$ cat config.mk
export PLATFORM = asap7
export DESIGN_NAME = cache_refill_axi_bridge
export DESIGN_NICKNAME = d
export VERILOG_FILES = /design/src/rtl/cache_refill_axi_bridge.sv
export SDC_FILE = /design/constraint.sdc
export NUM_CORES = 1
export LEC_CHECK = 0
export BUFFER_PORTS_ARGS = -buffer_cell BUFx2_ASAP7_75t_R
export CELL_PAD_IN_SITES_DETAIL_PLACEMENT = 0
export CELL_PAD_IN_SITES_GLOBAL_PLACEMENT = 1
export CORE_ASPECT_RATIO = 0.7
export CORE_MARGIN = 1
export CORE_UTILIZATION = 40
export CORNER = TC
export CTS_CLUSTER_DIAMETER = 40
export DETAILED_ROUTE_END_ITERATION = 12
export GPL_ROUTABILITY_DRIVEN = 0
export HOLD_SLACK_MARGIN = 8.0
export PLACE_DENSITY_LB_ADDON = 0.1
export SETUP_SLACK_MARGIN = 5.0
export SLEW_MARGIN = 25
export SYNTH_ARGS = -nofsm -noshare
export SYNTH_HDL_FRONTEND = slang
export SYNTH_SLANG_ARGS = --single-unit
$ cat constraint.sdc
# times in ps, capacitances in fF
create_clock -name clk -period 380 [get_ports clk]
set_input_delay 38 -clock clk [delete_from_list [all_inputs] [get_ports clk]]
set_output_delay 38 -clock clk [all_outputs]
set_load 10 [all_outputs]
$ cat src/rtl/cache_refill_axi_bridge.sv
// Instruction-cache refill responder: turns one line-read request into a 4-beat
// AXI4 INCR read burst and returns the assembled 128-bit line for two cycles.
//
// state  | meaning
// -------+-----------------------------------------------------------
// S_IDLE | waiting for rd_req; ret_data holds the previous line
// S_AR   | arvalid high, waiting for arready
// S_R    | rready high, collecting beats into the line buffer
// S_RET0 | ret_valid high, ret_err reports the burst error flag
// S_RET1 | ret_valid high second cycle, ret_err low

module cache_refill_axi_bridge #(
    parameter logic [3:0] ARID_VAL = 4'd0,
    parameter int         RET_HOLD = 2
) (
    input  logic         clk,
    input  logic         rst,
    input  logic         rd_req,
    input  logic [31:0]  rd_addr,
    output logic         ret_valid,
    output logic [127:0] ret_data,
    output logic         ret_err,
    output logic [3:0]   arid,
    output logic [31:0]  araddr,
    output logic [7:0]   arlen,
    output logic [2:0]   arsize,
    output logic [1:0]   arburst,
    output logic         arvalid,
    input  logic         arready,
    input  logic [31:0]  rdata,
    input  logic [1:0]   rresp,
    input  logic         rlast,
    input  logic         rvalid,
    output logic         rready
);

    typedef enum logic [2:0] {
        S_IDLE,
        S_AR,
        S_R,
        S_RET0,
        S_RET1
    } state_t;

    state_t       state;
    logic [127:0] line;
    logic [127:0] line_next;
    logic [1:0]   beat;
    logic         err;
    logic         beat_fire;
    logic         beat_end;
    logic         beat_err;
    logic         unused_addr_bits;

    if (RET_HOLD != 2) begin : g_bad_ret_hold
        $error("cache_refill_axi_bridge: RET_HOLD must be 2");
    end

    assign arid    = ARID_VAL;
    assign arlen   = 8'd3;
    assign arsize  = 3'b010;
    assign arburst = 2'b01;

    // Byte offset is dropped: the burst always starts on the line boundary.
    assign unused_addr_bits = ^rd_addr[3:0];

    assign beat_fire = rready && rvalid;
    assign beat_end  = rlast || (beat == 2'd3);
    // rlast must coincide exactly with the fourth beat; either mismatch is an error.
    assign beat_err  = (rresp != 2'b00) || (rlast != (beat == 2'd3));

    always_comb begin
        line_next = line;
        line_next[{beat, 5'd0} +: 32] = rdata;
    end

    always_ff @(posedge clk or negedge rst) begin
        if (!rst) begin
            state     <= S_IDLE;
            arvalid   <= 1'b0;
            araddr    <= '0;
            rready    <= 1'b0;
            ret_valid <= 1'b0;
            ret_err   <= 1'b0;
            ret_data  <= '0;
            line      <= '0;
            beat      <= '0;
            err       <= 1'b0;
        end else begin
            case (state)
                S_IDLE: begin
                    ret_valid <= 1'b0;
                    ret_err   <= 1'b0;
                    if (rd_req) begin
                        araddr  <= {rd_addr[31:4], 4'b0000};
                        line    <= '0;
                        beat    <= '0;
                        err     <= 1'b0;
                        arvalid <= 1'b1;
                        state   <= S_AR;
                    end
                end
                S_AR: begin
                    if (arready) begin
                        arvalid <= 1'b0;
                        rready  <= 1'b1;
                        state   <= S_R;
                    end
                end
                S_R: begin
                    if (beat_fire) begin
                        line <= line_next;
                        err  <= err || beat_err;
                        if (beat_end) begin
                            rready    <= 1'b0;
                            ret_valid <= 1'b1;
                            ret_data  <= line_next;
                            ret_err   <= err || beat_err;
                            state     <= S_RET0;
                        end else begin
                            beat <= beat + 2'd1;
                        end
                    end
                end
                S_RET0: begin
                    ret_valid <= 1'b1;
                    ret_err   <= 1'b0;
                    state     <= S_RET1;
                end
                S_RET1: begin
                    ret_valid <= 1'b0;
                    ret_err   <= 1'b0;
                    state     <= S_IDLE;
                end
                default: begin
                    arvalid   <= 1'b0;
                    rready    <= 1'b0;
                    ret_valid <= 1'b0;
                    ret_err   <= 1'b0;
                    state     <= S_IDLE;
                end
            endcase
        end
    end

endmodule

==> metrics, run 1 <==
buffer count from post-CTS setup fixing=0; worst hold path depth=3; first-iteration detailed-routing DRC count=roughly 440; Wirelength per Cell=between 2 and 2.5 um; Synth top area share=roughly 53%; Die ar.=roughly 630 um2; R2R Path End=line[42]; crit path time final=between 300 and 400 ps; I/O Pins=253; Site Rows=just over 70; Resized Gates After CTS=0; period utilisation layout=about nine tenths; Critical Path End Type=register; Layout area overhead=22.53%; leakage power=roughly 0.18 uW; layout net count=between 2,000 and 2,500; pwr/cell area=19,410 nW/um2; commonest non-fill, non-tap cell in the layout=BUFx2; yosys warns=1; Critical Path Max Stage Delay=66 ps; Hold WC Path Type=input port to register; reg2reg path depth=5; Slew Viols, Final=0; Worst Path Arrival=424 ps; share of cells above drive strength 1=31.62%; Max-slew headroom=35.40%; worst-path cell chain=BUFx10, INVx2, OA211x2, OR3x2, AO32x1; drt total wl=roughly 5700 um; drt drc=0; final setup violating endpoints=0; Core Box Area=525.9 um2; Worst R2R Setup Slack=32 ps; Reg clk slew, reported paths=about 18 ps; Pwr Total=~5000 uW; flip-flop and latch count after synthesis=294; CTS tree=built; DP HPWL=~3500 um; Synth Cell Area=211.9 um2; vias in the first global route=approximately 15,000; setup tns final=0 ps; via count=approximately 17,000; CTS Hold Bufs=~170; Worst Hold End=line[121]; Final Skew=just over 7 ps; dpl ws=52.27 ps; most frequent cells in the layout=BUFx2, TIEHIx1, DFFASRHQNx1, INVx1, AO21x1; RSZ-0062 raised after global routing=false; f_max=about 2.9 GHz; maximum vdd drop=between 8 and 9 mV; Synth area leaders=DFFASRHQNx1, AO21x1, OA21x2; status=completed; worst skew pair latency=86 ps; first-pass iteration count of the detailed router=4; die width=about 30 um; post-synthesis sequential area ratio=52.60%; critical path's slowest cell=OR3x2; # clock sinks=around 300; number of buffers created by CTS=17; Max-cap violations=0; Max Root-Sink Buffers=3; Initial Util=between 40% and 50%; launch point of the worst reg-to-reg path=beat[1]; Netlist cell types=34; crit path launch type=register; DRT antenna net count=0; Syn Inst Count=1,506; number of inserted diodes=0; crit-path max FO=60; critical hold path startpoint=rdata[25]; worst setup path class=register to register; first-pass GRT wire length=8583 um; CTS H-Tree Depth=1; grt ovf=0; Synth area leader=DFFASRHQNx1; root buf cell=BUFx8; Final Hold Viols=0; PnR worst setup slack=roughly 32 ps; WP data required=roughly 460 ps; syn avg cell area=0.1407 um2; Total GRT Usage=~11%; # port buffers=~230; worst-margin pin slew=between 200 and 250 ps; Vias/cell=~7.2; largest net degree at the start of global routing=around 110; Die Ht=about 21 um
[layout make-up]
| cell class | count | area, um2 |
|---|---|---|
| Clock buffer | 26 | 6.503 |
| Clock inverter | 3 | 0.2624 |
| Fill cell | 2853 | 266.3 |
| Inverter | 290 | 12.71 |
| Multi-Input combinational cell | 776 | 75.77 |
| Sequential cell | 294 | 111.5 |
| Tap cell | 178 | 5.190 |
| Tie cell | 315 | 13.78 |
| Timing Repair Buffer | 437 | 33.93 |
[state kept, by name, summed over array words and instances, names as in the netlist]
name	cells
araddr	28
ret_data	128
line	128
state	3
rready	1
arvalid	1
err	1
beat	2
ret_valid	1
ret_err	1
[power by group]
part | switching [uW] | total, uW | internal, uW
sequential | 132 | 1430 | 1300
clock | 323 | 682 | 359
combinational | 1940 | 2930 | 992
[Yosys cell counts]
library cell / number
AND2x2: 65
AO32x1: 90
BUFx2: 102
OAI21x1: 1
INVx1: 288
AOI21x1: 14
BUFx4f: 1
AO21x1: 180
OA21x2: 129
AND4x1: 1
NOR2x1: 80
TIEHIx1: 1
NOR2x2: 1
NAND2x1: 10
OR4x1: 56
TIELOx1: 1
INVx2: 2
OR3x1: 2
NAND2x2: 1
OA211x2: 4
AO22x1: 33
BUFx6f: 12
BUFx3: 29
OA31x2: 1
OR5x1: 1
AND5x1: 1
XOR2x2: 1
OR3x2: 2
OR2x2: 2
AND4x2: 1
AO33x2: 1
DFFASRHQNx1: 294
AND3x1: 98
AND2x4: 1
[how the worst max path moves through the flow]
stage	start	endpoint	slack, ps
after floorplan	rready	ret_data[0]	104
after global placement	beat[1]	line[46]	53
after detailed placement	beat[1]	line[42]	52
after CTS	beat[1]	line[48]	45
after global routing	beat[1]	line[43]	17
final	beat[1]	line[42]	32
[metal layers]
| layer | wire length (um) | GRT usage [%] |
|---|---|---|
| M6 | 0 | 0 |
| M4 | 624 | 3.040 |
| M2 | 2455 | 29.62 |
| M3 | 2454 | 18.88 |
| M7 | 0 | 0 |
| M5 | 189 | 2.021 |
[worst max-delay path: cells and delay by family, from the launching register on]
kind                   cells  cell delay [ps]
flip-flops                 1               66
AND/OR/NAND/NOR            1               66
buffers and inverters      2               91
AO/OA/AOI/OAI              2               93
[cell families (layout without fill, tap and decap cells)]
family	after synthesis	count (layout)	synth area share [%]
AOI/OAI and AO/OA	453	453	21.86
xor gates and xnor gates	1	1	0.07570
and+or+nand+nor	322	322	13.83
buffers and inverters	434	756	11.59
DFF	294	294	52.60
other	2	315	0.04129
[per-stage QoR]
stage	instance area, um2	utilization [%]	std cells	hold slack (ps)
detailed placement	239.9	45.62	2118	46.94
global route	259.6	49.37	2319	8.008
finish	259.6	49.37	2319	12.99
CTS	259.0	49.25	2316	8.255
floorplan	225.6	-	1819	16.84
global placement	239.9	45.62	2118	48.19
(Power assumes the default switching activity.)
==> run 2: changes to the inputs <==
--- a/config.mk
+++ b/config.mk
@@ -6,17 +6,18 @@
 export NUM_CORES = 1
 export LEC_CHECK = 0
 export BUFFER_PORTS_ARGS = -buffer_cell BUFx2_ASAP7_75t_R
+export CAP_MARGIN = 0
 export CELL_PAD_IN_SITES_DETAIL_PLACEMENT = 0
 export CELL_PAD_IN_SITES_GLOBAL_PLACEMENT = 1
 export CORE_ASPECT_RATIO = 0.7
 export CORE_MARGIN = 1
-export CORE_UTILIZATION = 40
+export CORE_UTILIZATION = 50
 export CORNER = TC
 export CTS_CLUSTER_DIAMETER = 40
 export DETAILED_ROUTE_END_ITERATION = 12
 export GPL_ROUTABILITY_DRIVEN = 0
 export HOLD_SLACK_MARGIN = 8.0
-export PLACE_DENSITY_LB_ADDON = 0.1
+export PLACE_DENSITY = 0.85
 export SETUP_SLACK_MARGIN = 5.0
 export SLEW_MARGIN = 25
 export SYNTH_ARGS = -nofsm -noshare
==> run 2 against run 1 <==
  * Cell count shrank 2.6%
  * Power shrank 1.1%
  * Count of clock-buffer cells in the layout shrank 1
  * Clock power shrank 6.9%
  * Register-to-register slack lost 25 ps
  * Critical path depth shrank 1
  * Hold slack lost 5.1 ps
  * Largest power group unchanged
==> metrics, run 2 (synthesized netlist as in run 1, its figures left out) <==
status=completed (unchanged); setup tns final=0 ps (unchanged); critical path's slowest cell=AND2x2 (was OR3x2); die width=26.60 um (was 29.51 um); Filler Cells Inserted=2,239 (was 2,853); Worst Path Arrival=438 ps (was 424 ps); fin util=61.35% (was 49.37%); Die Ht=19.22 um (was 21.26 um); DRT antenna net count=0 (unchanged); f_max=2.677 GHz (was 2.870 GHz); DP HPWL=3411 um (was 3526 um); highest routed metal layer=M5 (unchanged); Max Root-Sink Buffers=3 (unchanged); crit path launch type=register (unchanged); largest net degree at the start of global routing=77 (was 107); Reg clk slew, reported paths=16 ps (was 18 ps); Slew Viols, Final=0 (unchanged); I/O Pins=253 (unchanged); layout net count=2,197 (was 2,203); final setup violating endpoints=0 (unchanged); first-pass iteration count of the detailed router=4 (unchanged); root buf cell=BUFx8 (unchanged); drt total wl=5374 um (was 5724 um); Initial Util=50.69% (was 40.29%); Max-cap violations=0 (unchanged); most frequent cells in the layout=BUFx2, TIEHIx1, DFFASRHQNx1, INVx1, AO21x1 (unchanged); first-iteration detailed-routing DRC count=538 (was 442); Core Box Area=417.9 um2 (was 525.9 um2); Worst R2R Setup Slack=6 ps (was 32 ps); RSZ-0062 raised after global routing=false (unchanged); Hold WC Path Type=input port to asynchronous set/reset pin (was input port to register); Site Rows=63 (was 71); period utilisation layout=98.32% (was 91.70%); worst skew pair latency=88 ps (was 86 ps); share of cells above drive strength 1=31.36% (was 31.62%); CTS tree=built (unchanged); Largest regs=line x128, ret_data x128, araddr x28 (unchanged); Layout area overhead=21.02% (was 22.53%); Total GRT Usage=12.47% (was 10.79%); # clock sinks=294 (unchanged); commonest non-fill, non-tap cell in the layout=BUFx2 (unchanged); crit path time final=373.6 ps (was 348.5 ps); number of inserted diodes=0 (unchanged); leakage power=0.1729 uW (was 0.1761 uW); worst-path cell chain=BUFx3, AND2x2, NAND2x1, AO21x1 (was BUFx10, INVx2, OA211x2, OR3x2, AO32x1); grt ovf=0 (unchanged); Vias/cell=7.363 (was 7.177); crit-path max FO=55 (was 60); CTS H-Tree Depth=1 (unchanged); worst-margin pin slew=170.8 ps (was 206.7 ps); Max-slew headroom=46.64% (was 35.40%); Die ar.=511.4 um2 (was 627.2 um2); vias in the first global route=14,650 (was 14,740); Critical Path End Type=register (unchanged); maximum vdd drop=9.238 mV (was 8.904 mV); Critical Path Max Stage Delay=88 ps (was 66 ps); # port buffers=227 (unchanged); first-pass GRT wire length=8130 um (was 8583 um); Routed M3 length=2320 um (was 2454 um); via count=16,630 (was 16,640); pwr/cell area=19,440 nW/um2 (was 19,410 nW/um2); WP data required=444 ps (was 456 ps); DRT M2 WL=1997 um (was 2455 um); drt drc=0 (unchanged); Final Hold Viols=0 (unchanged); Final Skew=8.816 ps (was 7.240 ps); buffer count from post-CTS setup fixing=0 (unchanged); CTS Hold Bufs=160 (was 169); number of buffers created by CTS=17 (unchanged); worst setup path class=register to register (unchanged); Wirelength per Cell=2.379 um (was 2.468 um); M4 WL=863 um (was 624 um)
==> run 2: final timing paths <==
path / from / end / cells after the start
min in group clk: rdata[12] / line[76] / 3
max in group asynchronous: rst / ret_data[3] / 4
worst min register to register: line[27] / ret_data[27] / 2
worst max register to register: beat[1] / line[58] / 4
worst max-delay path: beat[1] / line[58] / 4
worst min-delay path: rst / ret_data[57] / 4
==> run 2: metrics by stage <==
step           instance area, um2  hold slack, ps  power [uW]  instances  setup WS (ps)
4_1_cts                     255.8           8.068        4983       2251          26.97
3_3_place_gp                237.9           57.03        4253       2064          39.77
2_1_floorplan               225.6           16.84        3812       1819          104.0
5_1_grt                     256.4           8.009        5127       2259          8.339
6_report                    256.4           7.919        4983       2259          6.389
3_5_place_dp                237.9           56.28        4273       2064          32.69
==> run 2: area by class of cell <==
cell class                      instances  area [um2]  share of cell area [%]
Inverter                              290       12.71                   4.959
Sequential cell                       294       111.5                   43.47
Multi-Input combinational cell        776       75.77                   29.55
Tie cell                              315       13.78                   5.374
Tap cell                              126       3.674                   1.433
Clock inverter                          2      0.1604                 0.06255
Clock buffer                           25       5.934                   2.314
Timing Repair Buffer                  431       32.91                   12.83
==> run 2: layer usage <==
layer / vias to the layer above / global-route usage, %
M6: 0 / 0
M4: 213 / 4.207
M5: 0 / 2.214
M1: 5909 / -
M2: 9065 / 33.31
M3: 1445 / 22.24
M7: - / 0
==> run 2: power by group <==
| part | leakage, uW | switching, uW | internal, uW | total (uW) |
|---|---|---|---|---|
| Sequential | 0.0474 | 141 | 1300 | 1440 |
| Combinational | 0.116 | 1930 | 982 | 2910 |
| Clock | 0.00918 | 311 | 324 | 635 |
| Total | 0.173 | 2380 | 2600 | 4980 |
==> run 2: critical path: cells and delay by family (launching register included) <==
kind                   cells  cell delay [ps]
AOI/OAI and AO/OA          1               26
DFF                        1               86
buffers and inverters      1               74
and+or+nand+nor            2              137
==> run 3: changes to the inputs <==
--- a/config.mk
+++ b/config.mk
@@ -17,7 +17,7 @@
 export DETAILED_ROUTE_END_ITERATION = 12
 export GPL_ROUTABILITY_DRIVEN = 0
 export HOLD_SLACK_MARGIN = 8.0
-export PLACE_DENSITY = 0.85
+export PLACE_DENSITY = 0.93
 export SETUP_SLACK_MARGIN = 5.0
 export SLEW_MARGIN = 25
 export SYNTH_ARGS = -nofsm -noshare
==> run 3 against run 2 <==
  * Register-to-register slack improved by 3 ps
  * Combinational power barely moved
  * First-iteration DRC count rose by 5.9%
  * Utilization rose by 0.31 points
  * Via count rose by 1.4%
  * Cell count barely moved
  * Routed wire length rose by 3.7%
  * Fmax rose by 0.77%
  * Highest routed layer unchanged
==> metrics, run 3 (synthesized netlist as in run 1, its figures left out) <==
# clock sinks=294 (unchanged); Crit. Startpoint=beat[1] (unchanged); maximum vdd drop=10.13 mV (was 9.238 mV); number of inserted diodes=0 (unchanged); Max-cap violations=0 (unchanged); critical hold path startpoint=rdata[23]; vias in the first global route=14,600 (was 14,650); crit path time final=370.7 ps (was 373.6 ps); share of cells above drive strength 1=31.40% (was 31.36%); Sequential Power Share=28.5% (was 28.8%); reg2reg path depth=6 (was 4); Hold WC Path Type=input port to register (was input port to asynchronous set/reset pin); RSZ-0062 raised after global routing=false (unchanged); crit-path max FO=100 (was 55); drt total wl=5574 um (was 5374 um); first-pass GRT wire length=8284 um (was 8130 um); Slew Viols, Final=0 (unchanged); grt ovf=0 (unchanged); Worst R2R Setup Slack=9 ps (was 6 ps); drt drc=0 (unchanged); Total GRT Usage=12.84% (was 12.47%); crit path launch type=register (unchanged); Worst Path Arrival=452 ps (was 438 ps); largest net degree at the start of global routing=113 (was 77); Vias/cell=7.460 (was 7.363); Pwr Total=5048 uW (was 4983 uW); die width=26.60 um (unchanged); I/O Pins=253 (unchanged); worst skew pair latency=89 ps (was 88 ps); PnR worst setup slack=9.258 ps (was 6.389 ps); Clock power frac=13.6% (was 12.7%); Initial Util=50.69% (unchanged); root buf cell=BUFx8 (unchanged); final setup violating endpoints=0 (unchanged); buffer count from post-CTS setup fixing=0 (unchanged); leakage power=0.1750 uW (was 0.1729 uW); combinational power share=58.0% (was 58.4%); Worst path top cell family by delay=simple AND/OR/NAND/NOR gates (unchanged); Final Hold Slack=10.19 ps (was 7.919 ps); Worst Hold End=line[87]; Site Rows=63 (unchanged); Final Hold Viols=0 (unchanged); f_max=2.697 GHz (was 2.677 GHz); Net Sw Frac=47.69% (was 47.78%); worst-margin pin slew=227.2 ps (was 170.8 ps); Max-slew headroom=28.99% (was 46.64%); dpl ws=29.84 ps (was 32.69 ps); layout net count=2,195 (was 2,197); via count=16,860 (was 16,630); worst hold path depth=3; most frequent cells in the layout=BUFx2, TIEHIx1, DFFASRHQNx1, INVx1, AO21x1 (unchanged); # port buffers=227 (unchanged); Reg clk slew, reported paths=17 ps (was 16 ps); number of buffers created by CTS=17 (unchanged); WP data required=461 ps (was 444 ps); Die Ht=19.22 um (unchanged); Largest regs=line x128, ret_data x128, araddr x28 (unchanged); pwr/cell area=19,590 nW/um2 (was 19,440 nW/um2); Filler Cells Inserted=2,120 (was 2,239); DRT antenna net count=0 (unchanged); period utilisation layout=97.56% (was 98.32%); status=completed (unchanged); R2R Path End=ret_data[14] (was line[58]); Crit path buffers/inverters=2 (was 1); Critical Path End Type=register (unchanged); Die ar.=511.4 um2 (unchanged); Layout area overhead=21.63% (was 21.02%); CTS tree=built (unchanged); worst-path cell chain=NOR2x1, BUFx10, NOR2x2, BUFx6f, OR4x1, OA21x2 (was BUFx3, AND2x2, NAND2x1, AO21x1); launch point of the worst reg-to-reg path=beat[1] (unchanged); Pint=2641 uW (was 2602 uW); critical path's slowest cell=DFFASRHQNx1 (was AND2x2); DP HPWL=3387 um (was 3411 um); Wirelength per Cell=2.466 um (was 2.379 um); Max Root-Sink Buffers=3 (unchanged); CTS H-Tree Depth=1 (unchanged); worst setup path class=register to register (unchanged); Critical Path Max Stage Delay=88 ps (about the same); first-pass iteration count of the detailed router=4 (unchanged); Sw Pwr=2407 uW (was 2381 uW); Final Skew=9.038 ps (was 8.816 ps); commonest non-fill, non-tap cell in the layout=BUFx2 (unchanged); first-iteration detailed-routing DRC count=570 (was 538); Core Box Area=417.9 um2 (unchanged); setup tns final=0 ps (unchanged)
run 3: changes by cell type in the layout (fill, tap and decap cells not counted), sizes merged:
cell / previous run / this run
BUF: 456 / 457
CKINVDC: 0 / 1
INV: 292 / 291
run 3: worst reg2reg max path: stages (launching register included):
cell	delay, ps
DFFASRHQNx1	88
NOR2x1	28
BUFx10	48
NOR2x2	76
BUFx6f	43
OR4x1	61
OA21x2	20
run 3: cell type report:
type	instances	area, um2	area share (%)
sequential	294	111.5	43.25
multi-input combinational	776	75.77	29.40
timing repair buffer	429	33.21	12.89
tie	315	13.78	5.347
inverter	290	12.71	4.934
clock buffer	28	6.561	2.546
tap	126	3.674	1.426
clock inverter	2	0.5249	0.2037
run 3: routing by layer:
metal / GRT usage (%) / up-vias / wire (um) / part of all wire (%)
M7: 0 / - / 0 / 0
M6: 0 / 0 / 0 / 0
M5: 2.317 / 0 / 186 / 3.3
M4: 5.198 / 224 / 1170 / 21
M3: 22.07 / 1712 / 2355 / 42
M2: 34.50 / 9015 / 1861 / 33
M1: - / 5908 / - / -
run 3: worst max path at each step:
stage | slack (ps) | to | depth (start not counted)
floorplan | 104 | ret_data[0] | 6
global placement | 39 | ret_data[22] | 6
detailed placement | 30 | ret_data[23] | 6
CTS | 27 | ret_data[23] | 6
global route | 8 | ret_data[23] | 6
finish | 9 | ret_data[14] | 6
run 3: repair_timing:
action,CTS,global route
hold endpoints to repair,221,9
hold buffers,160,4
gates resized for setup,0,0
run 3: power by group through the flow:
stage	clock, uW	combinational, uW	sequential, uW
5_1_grt	712	3020	1450
4_1_cts	685	2910	1440
2_1_floorplan	0	2380	1430
3_3_place_gp	0	2810	1450
6_report	684	2930	1440
3_5_place_dp	0	2820	1460
run 3: through the flow:
| step | area (um2) | instances | util, % |
|---|---|---|---|
| final | 257.7 | 2260 | 61.66 |
| after detailed placement | 238.1 | 2064 | 56.98 |
| after CTS | 256.9 | 2254 | 61.46 |
| after floorplan | 225.6 | 1819 | - |
| after global placement | 238.1 | 2064 | 56.98 |
| after global routing | 257.7 | 2260 | 61.66 |
